`src/rtl/tri_debug_pkg.sv`:
```
// Shared types and constants for the debug trace capture endpoint.
// Holds the capture state encoding, coretrace control bit positions and timestamp width.
package tri_debug_pkg;

  typedef enum logic [1:0] {
    ST_IDLE  = 2'd0,
    ST_ARMED = 2'd1,
    ST_POST  = 2'd2,
    ST_DONE  = 2'd3
  } cap_state_t;

  localparam int QUAL     = 0;
  localparam int EXT_TRIG = 1;
  localparam int TS_W     = 16;

endpackage

```
`src/rtl/tri_debug_trace_ram.sv`:
```
// Trace buffer storage: one write port, one read port with a registered, enable-held output.
// Read latency 1; output clears on rst and otherwise holds when rd_en is low.
module tri_debug_trace_ram #(
  parameter int WIDTH = 32,
  parameter int DEPTH = 64,
  parameter int AW    = $clog2(DEPTH)
) (
  input  logic             clk,
  input  logic             rst,
  input  logic             wr_en,
  input  logic [AW-1:0]    wr_addr,
  input  logic [WIDTH-1:0] wr_data,
  input  logic             rd_en,
  input  logic [AW-1:0]    rd_addr,
  output logic [WIDTH-1:0] rd_data
);

  logic [WIDTH-1:0] r_mem [DEPTH];
  logic [WIDTH-1:0] r_rd_data;

  always_ff @(posedge clk) begin
    if (wr_en) begin
      r_mem[wr_addr] <= wr_data;
    end
  end

  always_ff @(posedge clk) begin
    if (rst) begin
      r_rd_data <= '0;
    end else if (rd_en) begin
      r_rd_data <= r_mem[rd_addr];
    end
  end

  assign rd_data = r_rd_data;

endmodule

```
`src/rtl/tri_debug_trace_capture.sv`:
```
// Debug trace capture: triggered circular buffer with post-trigger window and oldest-first readout.
// Read latency 1, one read per cycle; optional per-entry timestamp under TRI_DBG_CAPTURE_TIMESTAMP_EN.
module tri_debug_trace_capture import tri_debug_pkg::*; #(
  parameter int DBG_WIDTH = 32,
  parameter int DEPTH     = 64,
  parameter int AW        = $clog2(DEPTH)
) (
  input  logic                 clk,
  input  logic                 rst,
  input  logic [DBG_WIDTH-1:0] trace_data_in,
  input  logic [3:0]           coretrace_ctrls_in,
  input  logic                 arm,
  input  logic                 stop,
  input  logic [DBG_WIDTH-1:0] trig_mask,
  input  logic [DBG_WIDTH-1:0] trig_pattern,
  input  logic [AW-1:0]        post_trig_cnt,
  input  logic                 rd_req,
  output logic                 rd_valid,
  output logic [DBG_WIDTH-1:0] rd_data,
  output logic                 rd_empty,
  output logic                 busy,
  output logic                 triggered,
  output logic                 done,
  output logic [AW:0]          fill_cnt
`ifdef TRI_DBG_CAPTURE_TIMESTAMP_EN
  ,
  output logic [0:15]          rd_timestamp
`endif
);

`ifdef TRI_DBG_CAPTURE_TIMESTAMP_EN
  localparam int L_EXTRA = TS_W;
`else
  localparam int L_EXTRA = 0;
`endif
  localparam int        L_RW   = DBG_WIDTH + L_EXTRA;
  localparam logic [AW:0] L_FULL = (AW+1)'(DEPTH);

  cap_state_t r_state, w_next_state;
  logic [AW-1:0]   r_wr_ptr;
  logic [AW:0]     r_fill;
  logic            r_trig;
  logic [AW-1:0]   r_post_rem;
  logic [AW:0]     r_rd_cnt;
  logic            r_rd_valid;

  logic            w_capturing, w_qual, w_match, w_trig, w_we;
  logic            w_rd_empty, w_rd_fire;
  logic [AW-1:0]   w_rd_base, w_rd_addr;
  logic [L_RW-1:0] w_wr_word, w_rd_word;
  logic            w_unused_ctrls;

  assign w_unused_ctrls = ^coretrace_ctrls_in[3:2];

  assign w_capturing = (r_state == ST_ARMED) || (r_state == ST_POST);
  assign w_qual      = coretrace_ctrls_in[QUAL] && w_capturing;
  assign w_match     = (trig_mask != '0) &&
                       ((trace_data_in & trig_mask) == (trig_pattern & trig_mask));
  assign w_trig      = (r_state == ST_ARMED) && w_qual &&
                       (w_match || coretrace_ctrls_in[EXT_TRIG]);
  // arm clears the buffer, so a sample arriving alongside it is discarded
  assign w_we        = w_qual && !arm;

  always_comb begin
    w_next_state = r_state;
    if (arm) begin
      w_next_state = ST_ARMED;
    end else begin
      case (r_state)
        ST_ARMED: begin
          if (w_trig && (post_trig_cnt != '0) && !stop) w_next_state = ST_POST;
          else if (w_trig || stop)                      w_next_state = ST_DONE;
        end
        ST_POST: begin
          if (stop || (w_qual && (r_post_rem == AW'(1)))) w_next_state = ST_DONE;
        end
        default: w_next_state = r_state;
      endcase
    end
  end

  always_ff @(posedge clk) begin
    if (rst) begin
      r_state <= ST_IDLE;
    end else begin
      r_state <= w_next_state;
    end
  end

  always_ff @(posedge clk) begin
    if (rst) begin
      r_wr_ptr   <= '0;
      r_fill     <= '0;
      r_trig     <= 1'b0;
      r_post_rem <= '0;
    end else if (arm) begin
      r_wr_ptr   <= '0;
      r_fill     <= '0;
      r_trig     <= 1'b0;
    end else if (w_we) begin
      r_wr_ptr <= r_wr_ptr + 1'b1;
      if (r_fill != L_FULL) r_fill <= r_fill + 1'b1;
      if (w_trig) begin
        r_trig     <= 1'b1;
        r_post_rem <= post_trig_cnt;
      end else if (r_state == ST_POST) begin
        r_post_rem <= r_post_rem - 1'b1;
      end
    end
  end

  // Once the buffer has wrapped, the oldest entry sits at the write pointer
  assign w_rd_base  = r_fill[AW] ? r_wr_ptr : '0;
  assign w_rd_addr  = w_rd_base + r_rd_cnt[AW-1:0];
  assign w_rd_empty = (r_state == ST_DONE) && (r_rd_cnt == r_fill);
  assign w_rd_fire  = rd_req && (r_state == ST_DONE) && !w_rd_empty && !arm;

  always_ff @(posedge clk) begin
    if (rst) begin
      r_rd_cnt   <= '0;
      r_rd_valid <= 1'b0;
    end else begin
      r_rd_valid <= w_rd_fire;
      if (arm)            r_rd_cnt <= '0;
      else if (w_rd_fire) r_rd_cnt <= r_rd_cnt + 1'b1;
    end
  end

`ifdef TRI_DBG_CAPTURE_TIMESTAMP_EN
  logic [TS_W-1:0] r_ts;

  always_ff @(posedge clk) begin
    if (rst) begin
      r_ts <= '0;
    end else begin
      r_ts <= r_ts + 1'b1;
    end
  end

  assign w_wr_word    = {r_ts, trace_data_in};
  assign rd_timestamp = w_rd_word[L_RW-1 -: TS_W];
`else
  assign w_wr_word    = trace_data_in;
`endif

  tri_debug_trace_ram #(
    .WIDTH (L_RW),
    .DEPTH (DEPTH),
    .AW    (AW)
  ) u_ram (
    .clk     (clk),
    .rst     (rst),
    .wr_en   (w_we),
    .wr_addr (r_wr_ptr),
    .wr_data (w_wr_word),
    .rd_en   (w_rd_fire),
    .rd_addr (w_rd_addr),
    .rd_data (w_rd_word)
  );

  assign rd_data   = w_rd_word[DBG_WIDTH-1:0];
  assign rd_valid  = r_rd_valid;
  assign rd_empty  = w_rd_empty;
  assign busy      = w_capturing;
  assign triggered = r_trig;
  assign done      = (r_state == ST_DONE);
  assign fill_cnt  = r_fill;

endmodule

```
`config.mk`:
```
export PLATFORM = ihp-sg13g2
export DESIGN_NAME = tri_debug_trace_capture
export DESIGN_NICKNAME = d
export VERILOG_FILES = /design/src/rtl/tri_debug_pkg.sv /design/src/rtl/tri_debug_trace_ram.sv /design/src/rtl/tri_debug_trace_capture.sv
export SDC_FILE = /design/constraint.sdc
export NUM_CORES = 2
export LEC_CHECK = 0
export ABC_AREA = 0
export BUFFER_PORTS_ARGS = -buffer_cell sg13g2_buf_4
export CAP_MARGIN = 20
export CORE_AREA = 18 18 723 550
export DETAILED_ROUTE_END_ITERATION = 8
export DIE_AREA = 0 0 741 568
export PLACE_DENSITY_LB_ADDON = 0.05
export RECOVER_POWER = 100
export SYNTH_ARGS = -nofsm -noshare
export SYNTH_HDL_FRONTEND = slang
export SYNTH_SLANG_ARGS = --single-unit
```
`constraint.sdc`:
```
create_clock -name clk -period 3.7 [get_ports clk]
set_clock_uncertainty 0.05 [all_clocks]
set_input_delay 0.185 -clock clk [delete_from_list [all_inputs] [get_ports clk]]
set_output_delay 0.185 -clock clk [all_outputs]
set_load 0.05 [all_outputs]
```
* After elaboration in Yosys (flattened, before gate mapping) *
Memories as Yosys holds them, arrays and structs flattened. A register that Yosys moved wholly into a read port is not among the register bits.
Cells that the tools add are included.

cells by class
  add/subtract/negate cells = 5
  equal/unequal tests = 11
  muxes and demuxes = 10
  bitwise gates (word level) = 3
  reductions and logical operators = 30

operators by type and width
  cell                   number
  $and A32 B32 Y32       2
  $eq A32 B32 Y1         1
  $reduce_bool A32 Y1    1
  $mux W6                3
  $add A7 B1 Y7 const B  2
  $logic_and A1 B1 Y1    12
  $reduce_and A3 Y1      3
  $eq A7 B7 Y1           1
  $ne A7 B7 Y1 const B   1
  $add A6 B1 Y6 const B  1
  $add A6 B6 Y6          1
  $eq A6 B1 Y1 const B   1
  $mux W2                3
  $reduce_bool A6 Y1     1
  $sub A6 B1 Y6 const B  1
  $eq A2 B2 Y1 const B   2
  $logic_or A1 B1 Y1     4
  $ne A4 B2 Y1 const B   1
  $pmux W2 S2            1
  $reduce_and A2 Y1      2
  $reduce_bool A2 Y1     2
  $logic_not A1 Y1       3
  $mux W1                3
  $ne A3 B1 Y1 const B   1
  6 further kinds        6

word-level totals
  register bits = 30
  RAM bits = 2,048
  output and inout bits = 44
  logic and storage cells = 68
  memories kept = 1

memory list
  memory       depth  width  read ports  clocked after memory_dff  wr ports  line                       text
  u_ram.r_mem  64     32     1           1                         1         tri_debug_trace_ram.sv:18  logic [WIDTH-1:0] r_mem [DEPTH];

* Logic depth before layout (Yosys ltp) *
  word-level depth = 10
  gate-level depth with buffers = 14

* By module *
From an unflattened synthesis, not the netlist that was laid out.

unflattened totals
  cell total of the unflattened synthesis = 6,555
  area, all modules = 184,776.7 um^2

modules (own cells, without submodules)
  module                   times used  cells each  area an instance (um^2)  sequential area each (um^2)
  tri_debug_trace_ram      1           6,260       180,459.2                101,896.7
  tri_debug_trace_capture  1           295         4,317.5                  1,469.7

* Worst setup path after synthesis *
Ideal clock, no wire load.

  path kind = reg-to-reg
  start = reg r_fill[6] (netlist: fill_cnt[6])
  end = reg u_ram.r_rd_data[3] (netlist: u_ram.rd_data[3]) (read register of u_ram.r_mem)
  arrival time = 1.789 ns
  slack = 1.734 ns
  cell stages (with the launch flop) = 14
  path buffers = 6
  clock period less this slack = 1.966 ns
  path through = dfrbpq_1 buf_8 buf_8 nand2_1 xnor2_1 buf_2 buf_8 buf_8 buf_4 mux4_1 and3_1 nor4_1 mux4_1 o21ai_1

on the way
  longest elaborated chain between the ends = 5

ends and longest elaborated chain
  what                                                   line                            text
  from (decl)                                            tri_debug_trace_capture.sv:41   logic [AW:0] r_fill;
  from (signal assigned)                                 tri_debug_trace_capture.sv:102  if (r_fill != L_FULL) r_fill <= r_fill + 1'b1;
  branches (longest 5 deep; another with $add A6 B6 Y6)  -
  to (decl)                                              tri_debug_trace_ram.sv:19       logic [WIDTH-1:0] r_rd_data;

Several ways; the timed one is not identified.
A chain may end at the register's enable or synchronous reset.

* Final worst setup path *
  start = reg r_rd_cnt[1]
  end = reg u_ram.r_rd_data[31] (netlist: u_ram.rd_data[31]) (read register of u_ram.r_mem)

on the way
  longest elaborated chain between the ends = 5

ends and longest elaborated chain
  what                                                   line                            text
  from (decl)                                            tri_debug_trace_capture.sv:44   logic [AW:0] r_rd_cnt;
  from (signal assigned)                                 tri_debug_trace_capture.sv:125  else if (w_rd_fire) r_rd_cnt <= r_rd_cnt + 1'b1;
  branches (longest 5 deep; another with $add A6 B6 Y6)  -

Several ways; the timed one is not identified.

==> impl_results.md <==
- Outcome: finished with violations
- Failing checks: fanout limit
- Average via count per standard cell: 6.15
- Top-Level Pins: 155
- Design Area, Final: 222000 um2
- Cell repeated most along the worst path: sg13g2_buf_1
- Gate count of the mapped netlist: 7470
- Height of the die: 568 um
- Total die area: 421000 um2
- Via count of the routed design: 64561
- Number of different library cells in the post-synthesis netlist: 39
- Number of global-route vias before repair: 70938
- HPWL reported at the end of detailed placement: 333 mm
- Post-synthesis compound-gate area fraction: 0.568%
- Number of antenna violations at the first check in global routing: 4
- Fraction of layout instances using a drive strength above 1: 6.72%
- CP endpoint kind: flop
- Final Hold Fails: 0
- Yosys warnings: 1
- LEAKAGE: 11000 nW
- Number of buffers on the longest clock path: 4
- Post-synthesis xor/xnor area fraction: 0.483%
- Total count of max-transition violations in the final report: 0
- Aggregate negative setup slack: 0 ns
- Worst skew pair latency: 0.45 ns
- First-pass iteration count of the detailed router: 5
- Final worst path period need: 3.43 ns
- Critical-path cell with the highest stage delay: sg13g2_buf_1
- Starting density of the core: 50.8%
- Cell at the root of the clock tree: sg13g2_buf_16
- Drt initial violations: 2804
- Area share of and/or/nand/nor cells after synthesis: 7.40%
- # nets final: 10578
- Share of the cycle needed by the critical path after routing: 92.6%
- Pins over their fanout limit: 1
- Power density over cell area: 245 nW/um2
- Total placed instance area: 205000 um2
- Critical Path RT: 3.97 ns
- Core Footprint: 373000 um2
- Count of unresolved DRC violations after routing: 0
- Capture instance of the worst register-to-register path: u_ram.rd_data[31]$_SDFFE_PP0P_
- Share of the yosys chip area belonging to registers: 54.6%
- Worst setup slack for register-to-register paths: 0.27 ns
- Average routed wire per standard cell: 41.7 um
- Critical path origin: r_rd_cnt[1]$_SDFFE_PP0P_
- Data arrival time at the worst-slack endpoint: 3.70 ns
- Global-route wire length before repair: 617 mm
- Routability Congestion: 0.482
- TritonCTS buffer count: 345
- Remaining global-route overflow: 0
- Setup violations, final: 0
- Transition time of the tightest slew-check pin: 1.10 ns
- TritonCTS clock tree: done
- Total Routed Length: 437 mm
- Sort of element at the start of the critical path: flop
- Cells along the critical path: buf_1, a21o_1, a21oi_2, o21ai_1, a221oi_1, buf_1, buf_1, buf_1, nor4_2, nor4_1, mux4_1, o21ai_1
- Main combinational cell family by area after synthesis: multiplexers
- Post-CTS Resized: 0
- Count of fill cells added during filler insertion: 17988
- Worst hold path class: input port to flop
- Maximum fanout count along the critical path: 8
- Maximum number of pins on one net before global-route repair: 17
- Top_reg_cell synth: sg13g2_dfrbpq_1
- Synthesized cell area: 189000 um2
- Worst r2r src: r_rd_cnt[1]$_SDFFE_PP0P_
- Number of tapcells: 0
- Critical Setup Path Class: flop to flop
- Antenna violation net count after detailed routing: 0
- Multiplexer area fraction after synthesis: 30.4%
- Cells on worst reg2reg path: 12
- Total of buffers placed on input and output ports: 152
- Number of sinks driven by the clock tree: 2110
- Count of max-cap constraint violations: 0
- Synthesized area per cell: 25.4 um2
- Peak supply drop: 5.50 mV
- Critical path capture point: u_ram.rd_data[31]$_SDFFE_PP0P_
- Number of placement rows: 140
- Setup repair after global routing missed its margin: false
- H-tree lvl count: 6
- Worst slew margin: 56.0%
- Clock transition at the registers of the reported paths: 0.03 ns
- Max Clock Freq: 0.292 GHz
- Max stage delay on crit path: 0.42 ns
- Synth Register Bits: 2110
- GR Util All Layers: 13.0%
- Horizontal die dimension: 741 um
- Area delta synth->final: 16.9%
- Final standard cell utilization of the core: 59.4%
[power breakdown]
group	switching, mW	internal (mW)
clock	7.28	14.5
sequential	0.0577	31.1
combinational	0.815	0.500
total	8.16	46.1
[per-stage QoR]
step	worst slack (ns)	hold slack [ns]	std cells	total power, mW
after detailed placement	0.0208	0.231	10073	32.7
final	0.274	0.145	10491	54.3
after CTS	0.00393	0.000797	10487	54.3
after floorplan	1.73	0.247	9579	32.3
after global placement	0.375	0.228	10072	32.7
after global routing	0.0863	0.0329	10490	55.3
[cell type report]
class / instances / area (um2) / area share [%]
antenna: 1 / 5.44 / 0.00246
clock inverter: 1 / 7.26 / 0.00328
tie: 2110 / 15300 / 6.91
sequential: 2110 / 103000 / 46.7
timing repair buffer: 1441 / 12500 / 5.64
inverter: 15 / 92.5 / 0.0418
multi-input combinational: 4444 / 73500 / 33.2
clock buffer: 369 / 16700 / 7.56
[layout by cell type (no fill, tap or decap), drive strengths merged, types with 22 or more instances in the layout]
cell,n
a22oi,22
dfrbpq,2110
and3,261
nor4,398
buf,1765
mux4,288
dlygate4sd3,45
o21ai,50
nor2,588
xor2,44
tiehi,2110
nand2,89
mux2,2565
[per-layer routing]
layer | vias to the layer above | global-route usage [%] | wire length, um
Metal4 | 45 | 0.280 | 7820
Metal2 | 30706 | 27.1 | 204000
Metal5 | - | 0.0868 | 1090
Metal3 | 968 | 24.8 | 224000
Metal1 | 32842 | - | -
[logic make-up (layout without fill, tap and decap cells)]
family	Yosys count	after routing
flip-flops	2110	2110
AND/OR/NAND/NOR	1422	1422
AO/OA/AOI/OAI	106	106
multiplexers	2853	2853
XOR/XNOR	63	63
buffers and inverters	915	1826
other	1	2111
[cell usage after synthesis, types with 50 or more instances]
master | n | share of area, %
sg13g2_nor4_2 | 55 | 0.63
sg13g2_nor2_1 | 588 | 2.3
sg13g2_and3_1 | 248 | 1.7
sg13g2_buf_1 | 309 | 1.2
sg13g2_dfrbpq_1 | 2110 | 55
sg13g2_nand2_1 | 87 | 0.33
sg13g2_buf_4 | 252 | 1.9
sg13g2_nor4_1 | 343 | 2.0
sg13g2_buf_2 | 135 | 0.65
sg13g2_o21ai_1 | 50 | 0.24
sg13g2_mux2_1 | 2565 | 25
sg13g2_buf_8 | 181 | 2.3
sg13g2_mux4_1 | 288 | 5.8
[repair_timing]
action	CTS	global route
endpoints found under the hold margin	268	1
setup buffers	0	2
setup endpoints to repair	0	11
hold buffers	44	1
[flip-flops by register name (all words and copies together) (netlist names)]
name / flops
r_rd_cnt: 7
rd_valid: 1
r_state: 2
fill_cnt: 7
u_ram.r_mem: 2048
r_wr_ptr: 6
triggered: 1
r_post_rem: 6
u_ram.rd_data: 32
[worst max-delay path, delay by kind of cell, from the launching register on]
kind            cells  cell delay, ns
buf+inv             4            1.30
compound gates      5            0.89
simple gates        2            0.54
mux                 1            0.30
flops               1            0.21
[worst min path at each step]
stage / slack (ns) / cells past startpoint / start / to
floorplan: 0.25 / 2 / r_post_rem[5]$_SDFFE_PP0P_ / r_post_rem[5]$_SDFFE_PP0P_
finish: 0.14 / 4 / rd_req / u_ram.rd_data[24]$_SDFFE_PP0P_
global route: 0.03 / 3 / trace_data_in[21] / u_ram.r_mem[29][21]$_DFFE_PP_
detailed placement: 0.23 / 2 / triggered$_SDFFE_PP0P_ / triggered$_SDFFE_PP0P_
global placement: 0.23 / 2 / triggered$_SDFFE_PP0P_ / triggered$_SDFFE_PP0P_
CTS: 0.0008 / 5 / rd_req / r_rd_cnt[0]$_SDFFE_PP0P_
Power figures use the tool's default switching activity.
